<file path="config.mk">
export PLATFORM = asap7
export DESIGN_NAME = icache_direct_mapped
export DESIGN_NICKNAME = d
export VERILOG_FILES = /design/src/rtl/icache_direct_mapped.sv
export SDC_FILE = /design/constraint.sdc
export NUM_CORES = 1
export LEC_CHECK = 0
export BUFFER_PORTS_ARGS = -buffer_cell BUFx2_ASAP7_75t_R
export CAP_MARGIN = 20
export CORE_MARGIN = 0.5
export CORE_UTILIZATION = 55
export CORNER = TC
export CTS_BUF_LIST = BUFx8_ASAP7_75t_R
export DETAILED_ROUTE_END_ITERATION = 8
export PLACE_DENSITY = 0.83
export SYNTH_ARGS = -nofsm -noshare
export SYNTH_HDL_FRONTEND = slang
export SYNTH_SLANG_ARGS = --single-unit
</file>
<file path="constraint.sdc">
# times in ps, capacitances in fF
create_clock -name clock -period 550 [get_ports clock]
set_input_delay 55 -clock clock [delete_from_list [all_inputs] [get_ports clock]]
set_output_delay 55 -clock clock [all_outputs]
set_load 5 [all_outputs]
</file>
<file path="src/rtl/icache_direct_mapped.sv">
// Direct-mapped, word-addressed instruction cache with one 32-bit word per line.
// Hits return in the same cycle; misses fill through a req/ack handshake.
module icache_direct_mapped #(
    parameter int INDEX_BITS = 4,
    parameter int TAG_BITS   = 32 - INDEX_BITS
) (
    input  logic        clock,
    input  logic        reset,
    input  logic        cpu_req,
    input  logic [31:0] cpu_addr,
    output logic [31:0] cpu_insn,
    output logic        cpu_ready,
    input  logic        flush,
    output logic        mem_req,
    output logic [31:0] mem_addr,
    input  logic        mem_ack,
    input  logic [31:0] mem_data,
    output logic [31:0] hit_count,
    output logic [31:0] miss_count
);
    localparam int LINES = 1 << INDEX_BITS;

    typedef enum logic [0:0] {IDLE = 1'b0, FILL = 1'b1} state_t;

    state_t                state_r;
    logic [LINES-1:0]      valid_r;
    logic [TAG_BITS-1:0]   tag_r  [LINES];
    logic [31:0]           data_r [LINES];
    logic                  discard_r;
    logic                  mem_req_r;
    logic [31:0]           mem_addr_r;
    logic [31:0]           hit_count_r;
    logic [31:0]           miss_count_r;

    logic [INDEX_BITS-1:0] idx_s;
    logic [TAG_BITS-1:0]   tag_s;
    logic [INDEX_BITS-1:0] fill_idx_s;
    logic [TAG_BITS-1:0]   fill_tag_s;
    logic                  hit_s;
    logic                  lookup_s;

    assign idx_s      = cpu_addr[INDEX_BITS-1:0];
    assign tag_s      = cpu_addr[31:INDEX_BITS];
    assign fill_idx_s = mem_addr_r[INDEX_BITS-1:0];
    assign fill_tag_s = mem_addr_r[31:INDEX_BITS];

    // Lookup and hit detection; only IDLE without flush or reset serves the CPU.
    always_comb begin
        hit_s     = 1'b0;
        lookup_s  = 1'b0;
        cpu_ready = 1'b0;
        cpu_insn  = 32'h0000_0000;
        if ((state_r == IDLE) && !flush && !reset) begin
            lookup_s = 1'b1;
        end else begin
            lookup_s = 1'b0;
        end
        hit_s = cpu_req && valid_r[idx_s] && (tag_r[idx_s] == tag_s);
        if (lookup_s && hit_s) begin
            cpu_ready = 1'b1;
            cpu_insn  = data_r[idx_s];
        end else begin
            cpu_ready = 1'b0;
            cpu_insn  = 32'h0000_0000;
        end
    end

    // Controller FSM: valid bits, fill handshake, discard flag and counters.
    always_ff @(posedge clock) begin
        if (reset) begin
            state_r      <= IDLE;
            valid_r      <= '0;
            discard_r    <= 1'b0;
            mem_req_r    <= 1'b0;
            mem_addr_r   <= 32'h0000_0000;
            hit_count_r  <= 32'h0000_0000;
            miss_count_r <= 32'h0000_0000;
        end else begin
            case (state_r)
                IDLE: begin
                    if (flush) begin
                        valid_r <= '0;
                    end else if (hit_s) begin
                        hit_count_r <= hit_count_r + 32'd1;
                    end else if (cpu_req) begin
                        mem_addr_r   <= cpu_addr;
                        mem_req_r    <= 1'b1;
                        miss_count_r <= miss_count_r + 32'd1;
                        state_r      <= FILL;
                    end
                end
                FILL: begin
                    // A flush at any point of the fill, even on the ack edge, wins.
                    if (flush) begin
                        valid_r <= '0;
                    end else if (mem_ack && !discard_r) begin
                        valid_r[fill_idx_s] <= 1'b1;
                    end
                    if (mem_ack) begin
                        mem_req_r <= 1'b0;
                        discard_r <= 1'b0;
                        state_r   <= IDLE;
                    end else begin
                        discard_r <= discard_r | flush;
                    end
                end
                default: begin
                    state_r   <= IDLE;
                    valid_r   <= '0;
                    discard_r <= 1'b0;
                    mem_req_r <= 1'b0;
                end
            endcase
        end
    end

    // Tag/data storage; overwritten unconditionally on a completed fill.
    always_ff @(posedge clock) begin
        if (!reset && (state_r == FILL) && mem_ack) begin
            tag_r[fill_idx_s]  <= fill_tag_s;
            data_r[fill_idx_s] <= mem_data;
        end
    end

    assign mem_req    = mem_req_r;
    assign mem_addr   = mem_addr_r;
    assign hit_count  = hit_count_r;
    assign miss_count = miss_count_r;
endmodule

</file>
After elaboration in Yosys (flattened, before gate mapping)
Memories as Yosys holds them, arrays and structs flattened. Index checks and enable logic that the tools add are counted. W data, S select, Z words.

Input port bits: 69. Memories kept: 2. Bits in registers: 115. RAM bits: 960. Logic and storage cells: 66.

Memory list: data_r (depth 16, width 32, rd ports 1, clocked after memory_dff 0, wr ports 1, RTL line 28) `logic [31:0] data_r [LINES];`; tag_r (depth 16, width 28, rd ports 1, clocked after memory_dff 0, wr ports 1, RTL line 27) `logic [TAG_BITS-1:0] tag_r [LINES];`.

Mux-type cells: 24. $add $sub $neg: 2. Order comparisons: 3. Reductions and logical operators: 16. Equality and inequality tests: 7. Bitwise logic cells: 5.

Operators by type and width (count): $add A32 B1 Y32 const B (2); $mux W16 (3); $mux W32 (1); $pmux W16 S2 (1); $eq A28 B28 Y1 (1); $or A16 B16 Y16 (1); $mux W1 (15); $lt A4 B5 Y1 const B (2); $ne A2 B2 Y1 const B (5); $logic_and A1 B1 Y1 (9); $reduce_and A4 Y1 (2); $bmux W1 S4 (1); $demux W1 S4 (1); $ge A4 B1 Y1 const B (1); $pmux W1 S2 (2); $logic_not A1 Y1 (3); $ne A3 B2 Y1 const B (1); $not A1 Y1 (3); $reduce_and A3 Y1 (1); $reduce_and A2 Y1 (1); $or A1 B1 Y1 (1).

Depth between registers and ports, before layout
Gate-level depths: netlist of run 1.

Word-level depth: 8. Depth in mapped cells: 16. Mapped depth without buffers: 10.

Worst setup path before layout of run 1
Ideal clock, no wire load.

Kind: input to output. Start point: input cpu_addr[0]. End point: output cpu_insn[22]. Stages: 14. Required time: 495.0 ps. Setup slack: -24.0 ps. Data arrival time: 519.0 ps. Cells stage by stage: BUFx3 > BUFx4f > BUFx3 > BUFx2 > OA211x2 > OR3x1 > OA211x2 > OR3x1 > AOI22x1 > AND3x1 > AND5x2 > AND2x2 > BUFx2 > OA21x2.

Word-level cells in the longest chain between the ends: 6. Elaborated cells on any way between the ends: 9. Classes of those cells: eq/ne: 1; mux: 3; reduce/logical: 3; memory: 2.

Ends and longest elaborated chain: start, declared (RTL line 10) `input logic [31:0] cpu_addr,`; branches (longest 5 deep; another with $mem_v2 Z16 W28); $mux W32 * (RTL line 59) `if (lookup_s && hit_s) begin`; end, declared (RTL line 11) `output logic [31:0] cpu_insn,`.

Mark *: on every way between the ends. The select of a mux whose other input is x is not followed.

Final worst setup path of run 1
Start point: memory tag_r[3][4] (netlist bit). End point: output cpu_insn[13].

Word-level cells in the longest chain between the ends: 5.

Ends and longest elaborated chain: start, declared (RTL line 27); $mem_v2 Z16 W28; $eq A28 B28 Y1 (RTL line 58) `hit_s = cpu_req && valid_r[idx_s] && (tag_r[idx_s] == tag_s);`; $logic_and A1 B1 Y1 (RTL line 58); $logic_and A1 B1 Y1 (RTL line 59); $mux W32 (RTL line 59).

No other way between the ends.

==> impl_metrics.tcl, run 1 <==
set metrics [dict create \
    synthCells 5954 \
    cts_buffer_depth 3 \
    crit_end "cpu_insn[13]" \
    timing.reg2reg.setup_slack_ps 19 \
    drc 0 \
    worstMarginPinSlew_ps 305 \
    root_buffer "BUFx8" \
    crit_arrival_ps 563 \
    worstSetupStartpointType "flop" \
    die_h_um 37.8 \
    grt_use_total 0.145 \
    grt_overflow 0 \
    firstDrtPassIters 4 \
    grt_pass1_vias 47910 \
    port_buffers 198 \
    endpoint_kind "primary output" \
    cts.sinks 1075 \
    setup_ws_ps -67.7 \
    ys_ff_latch 1075 \
    regArea_um2 313 \
    gp_congestion 0.593 \
    dp_hpwl_mm 11.2 \
    total_power_mw 5.19 \
    vias 54549 \
    timing.rr.start "miss_count[2]$_SDFFE_PP0P_" \
    finalMaxSlewViolations 0 \
    synth_commonest_cells "1075 x DFFHQNx1, 800 x AO21x1, 747 x NAND2x1" \
    hold_violations 0 \
    final_cell_area_um2 799 \
    clk_latency_ps 107 \
    period_share 1.12 \
    reg2reg_to "miss_count[29]$_SDFFE_PP0P_" \
    cap_violations 0 \
    critical_path_class "reg -> out" \
    synth_area_leaders "DFFHQNx1 42%, AO21x1 9.4%, NAND2x1 8.8%" \
    timing.hold.ws_ps 7.61 \
    grt_max_degree 182 \
    nFillCells 6468 \
    rsz0062_at_grt "yes" \
    required_ps 495 \
    drt_iter0_drc 1438 \
    syn_to_final_growth_pct 7.38 \
    yosysSeqAreaShare 0.421 \
    async_reset_ff_frac 0 \
    setup_viol_count_final 33 \
    dieArea_mm2 0.00143 \
    num_antenna_cells 0 \
    htreeDepth 3 \
    fmax_mhz 1620 \
    coreArea_mm2 0.00135 \
    drive_above_1_share 0.340 \
    worstRegToRegCells 10 \
    start_util 0.552 \
    synth_area_leader_cell "DFFHQNx1" \
    min_period_ps 618 \
    synth_most_common_cell "DFFHQNx1" \
    num_rows 136 \
    ys_types 38 \
    nets 6167 \
    syn_area_um2 744 \
    p_per_area_mw_per_mm2 6500 \
    peakVddDrop_mv 2.90 \
    startpoint "tag_r[3][4]$_DFFE_PP_" \
    ant_nets 0 \
    hold_path_class "in -> reg" \
    finalClockSkew_ps 9.18 \
    viasPerCell 8.35 \
    grt_pass1_wl_mm 26.5 \
    violations "negative setup slack" \
    cts_tree "done" \
    status "complete, but fails checks" \
    leakagePower_nw 806 \
    ioPinCount 199 \
    totalWireLength_mm 17.8 \
    path_clk_slew_ps 16 \
    synth.net_count 6023 \
    cts_buffers 121 \
    wire_per_inst_um 2.72 \
    synth_top_area_frac 0.421 \
    synth_ff_type "DFFHQNx1" \
    yosys_warnings 1 \
    maxSlewHeadroom 0.0477 \
    crit_fanout 7 \
    place_area_um2 757 \
    die_w_um 37.8 \
    multiInputGateArea_um2 371 \
    avgSynthCellArea_um2 0.125 \
]
-- critical path, cell delays in order, from the launching register on --
cell	delay, ps
DFFHQNx1	61
NAND2x1	11
OA211x2	35
OA33x2	42
AO33x2	43
AOI211x1	21
AND5x1	44
AND4x2	39
AND5x2	36
AND2x6	33
BUFx12f	29
OA21x2	23
BUFx6f	19
-- cells by family (layout without fill, tap and decap cells) --
kind of cell	Yosys count	count (layout)	share of synthesized area
compound gates	1893	1893	0.262
xor+xnor	5	5	0.00108
buf+inv	1014	1255	0.0800
flops	1075	1075	0.421
simple gates	1967	1967	0.236
-- final cells by class --
class / count / share of cell area
clock buffers: 152 / 0.0333
clock inverters: 68 / 0.00480
inverters: 503 / 0.0277
multi-input cells: 3865 / 0.465
flip-flops and latches: 1075 / 0.392
well taps: 341 / 0.0124
repair buffers: 532 / 0.0648
-- cells in the final DEF, fill, tap and decap left out, drive strengths merged --
master	synthesis	layout
AOI221	1	1
OAI21	17	17
AND2	355	355
NAND2	747	747
AO33	17	17
AO22	36	36
AND4	33	33
NOR3	5	5
AND5	13	13
INV	503	570
OA33	12	12
XNOR2	4	4
AO31	15	15
DFFHQN	1075	1075
AND3	99	99
XOR2	1	1
AO32	1	1
AO21	801	801
OR2	40	40
AOI22	11	11
NOR2	367	367
BUF	511	684
AOI211	3	3
OA21	525	525
OR3	240	240
OR5	11	11
OA211	411	411
OR4	43	43
AOI21	30	30
OA31	10	10
NAND3	14	14
CKINVDC	0	1
AO211	3	3
-- state kept, by name, summed over array words and instances, names as in the netlist --
register	flops
data_r	512
tag_r	448
hit_count	32
mem_addr	32
miss_count	32
valid_r	16
discard_r	1
mem_req	1
state_r	1
-- repair_timing --
action	CTS	global route
resized for setup	61	56
hold buffers	79	1
cloned	0	4
pin swaps	1	4
setup buffers	2	7
endpoints found under the setup margin	33	33
hold endpoints to repair	311	1
-- worst min path at each step --
| stage | slack [ps] | start | end | depth (start not counted) |
|---|---|---|---|---|
| 2_1_floorplan | 55 | miss_count[27]$_SDFFE_PP0P_ | miss_count[27]$_SDFFE_PP0P_ | 1 |
| 3_3_place_gp | 57 | miss_count[27]$_SDFFE_PP0P_ | miss_count[27]$_SDFFE_PP0P_ | 1 |
| 3_5_place_dp | 58 | miss_count[27]$_SDFFE_PP0P_ | miss_count[27]$_SDFFE_PP0P_ | 1 |
| 4_1_cts | 0.5 | cpu_addr[7] | mem_addr[7]$_SDFFE_PP0P_ | 3 |
| 5_1_grt | 0.4 | cpu_addr[14] | mem_addr[14]$_SDFFE_PP0P_ | 3 |
| 6_report | 8 | cpu_addr[29] | mem_addr[29]$_SDFFE_PP0P_ | 3 |
-- where the power goes --
part | switching (mW) | total (mW) | leakage (nW) | internal, mW
sequential | 0.0846 | 2.67 | 233 | 2.59
clock | 0.840 | 1.80 | 39.2 | 0.958
combinational | 0.353 | 0.723 | 533 | 0.369
-- per-stage QoR --
stage	std cells	setup WS (ps)	util	TNS (ps)
2_1_floorplan	5954	0.0210	-	0
3_3_place_gp	6221	-32.3	0.562	-1637
3_5_place_dp	6221	-38.2	0.562	-2011
4_1_cts	6522	-75.8	0.590	-2360
5_1_grt	6536	-82.3	0.593	-2637
6_report	6536	-67.7	0.593	-2127
-- per-layer routing --
metal / wire length, um / track usage / up-vias
M3: 8890 / 0.303 / 4257
M2: 5900 / 0.338 / 29473
M1: - / - / 20286
M6: 7 / 0 / 2
M4: 2440 / 0.0329 / 523
M5: 550 / 0.0316 / 8
M7: 2 / 0 / -
No activity file was read; power rests on OpenSTA's default activity.
==> run 2, diff against run 1 <==
==> constraint.sdc (replaced) <==
# times in ps, capacitances in fF
create_clock -name clock -period 550 [get_ports clock]
set_input_delay 55 -clock clock [delete_from_list [all_inputs] [get_ports clock]]
set_output_delay 55 -clock clock [all_outputs]
set_load 0.5 [all_outputs]
==> impl_metrics.tcl, run 2 (synthesized netlist as in run 1, its figures left out) <==
set metrics [dict create \
    status "complete, but fails checks" \
    violations "max-slew violations, negative setup slack" \
    dp_hpwl_mm 11.3 \
    port_buffers 198 \
    final_common_cell "DFFHQNx1" \
    drt_iter0_drc 1361 \
    total_power_mw 5.27 \
    critical_path.cell_chain "NAND2x1, OA211x2, OA33x2, AO33x2, AOI211x1, AND5x1, AND4x1, AND5x2, AND2x4, BUFx12f, OA21x2, BUFx3" \
    num_rows 136 \
    peakVddDrop_mv 3.45 \
    wire_per_inst_um 2.70 \
    start_util 0.552 \
    rsz0062_at_grt "yes" \
    ioPinCount 199 \
    firstDrtPassIters 4 \
    totalWireLength_mm 17.7 \
    largest_register_ffs 512 \
    grt_max_degree 172 \
    nets 6200 \
    clk_latency_ps 106 \
    ant_nets 0 \
    finalMaxSlewViolations 35 \
    cts_buffers 121 \
    place_ws_ps -35.3 \
    min_period_ps 602 \
    leakagePower_nw 805 \
    viasPerCell 8.28 \
    period_share 1.09 \
    cpMaxStageDelayCell "DFFHQNx1" \
    num_antenna_cells 0 \
    cts.sinks 1075 \
    place_area_um2 761 \
    cap_violations 0 \
    reg.largest.list "data_r: 512 flops, tag_r: 448 flops" \
    worstSetupStartpointType "flop" \
    crit_fanout 19 \
    hold_violations 0 \
    drc 0 \
    worstMarginPinSlew_ps 336 \
    drive_above_1_share 0.345 \
    grt_pass1_vias 48015 \
    worst_path_largest_cell_delay_ps 60 \
    layout_common_cells "1075 x DFFHQNx1, 800 x AO21x1, 747 x NAND2x1" \
    timing.hold.ws_ps 8.80 \
    hold_path_class "in -> reg" \
    dieArea_mm2 0.00143 \
    endpoint_kind "primary output" \
    grt_overflow 0 \
    cts_tree "done" \
    critical_path_class "reg -> out" \
    grt_pass1_wl_mm 26.5 \
    grt_use_total 0.145 \
    root_buffer "BUFx8" \
    path_clk_slew_ps 17 \
    cts_buffer_depth 3 \
    top_register "data_r" \
    die_w_um 37.8 \
    timing.reg2reg.setup_slack_ps 12 \
    gp_congestion 0.604 \
    fmax_mhz 1660 \
    die_h_um 37.8 \
    required_ps 495 \
    p_per_area_mw_per_mm2 6580 \
    htreeDepth 3 \
    coreArea_mm2 0.00135 \
    setup_viol_count_final 33 \
    final_cell_area_um2 801 \
    crit_arrival_ps 547 \
    vias 54406 \
    maxSlewHeadroom -0.0492 \
    finalClockSkew_ps 9.23 \
    setup_ws_ps -51.6 \
    syn_to_final_growth_pct 7.70 \
]
-- run 2: layout make-up --
cell class	instances	area (um^2)
timing repair buffer	565	52.2
fill	6374	547
tap	341	9.94
multi-input combinational	3865	371
inverter	503	22.1
clock inverter	59	3.47
clock buffer	166	29.0
sequential	1075	313
-- run 2: routing by layer --
layer | wire [um] | vias to the layer above | GRT usage | part of all wire
M1 | - | 20357 | - | -
M3 | 8890 | 4173 | 0.307 | 0.50
M5 | 534 | 2 | 0.0286 | 0.030
M4 | 2480 | 476 | 0.0348 | 0.14
M2 | 5840 | 29398 | 0.334 | 0.33
M7 | 0 | - | 0 | 0
M6 | 2 | 0 | 0 | 0.00011
-- run 2: path summary, 6_finish.rpt --
| path | startpoint | end | cells past startpoint |
|---|---|---|---|
| min reg2reg | miss_count[27]$_SDFFE_PP0P_ | miss_count[27]$_SDFFE_PP0P_ | 1 |
| max | tag_r[7][4]$_DFFE_PP_ | cpu_insn[30] | 12 |
| max reg2reg | miss_count[3]$_SDFFE_PP0P_ | miss_count[29]$_SDFFE_PP0P_ | 10 |
| min | mem_data[15] | data_r[11][15]$_DFFE_PP_ | 3 |
-- run 2: worst max-delay path, delay by kind of cell, from the launching register on --
family                 cells  cell delay [ps]
buffers and inverters      2               41
AOI/OAI and AO/OA          5              169
and+or+nand+nor            5              159
DFF                        1               60
-- run 2: through the flow --
stage	instances	utilization	TNS, ps
floorplan	5954	-	-21.5
global placement	6260	0.565	-1223
detailed placement	6260	0.565	-1514
CTS	6569	0.594	-1793
global route	6574	0.594	-2119
finish	6574	0.594	-1555
-- run 2: where the power goes --
| part | internal [mW] | leakage [nW] | switching (mW) |
|---|---|---|---|
| Combinational | 0.372 | 529 | 0.343 |
| Clock | 1.04 | 42.3 | 0.847 |
| Sequential | 2.59 | 233 | 0.0851 |
| Total | 4.00 | 805 | 1.28 |
-- run 2: what timing repair did --
action	CTS	global route
setup buffers	4	2
endpoints found under the setup margin	33	33
resized for setup	21	0
hold buffers	80	1
pin swaps	0	0
hold endpoints to repair	313	1
gates cloned	0	0
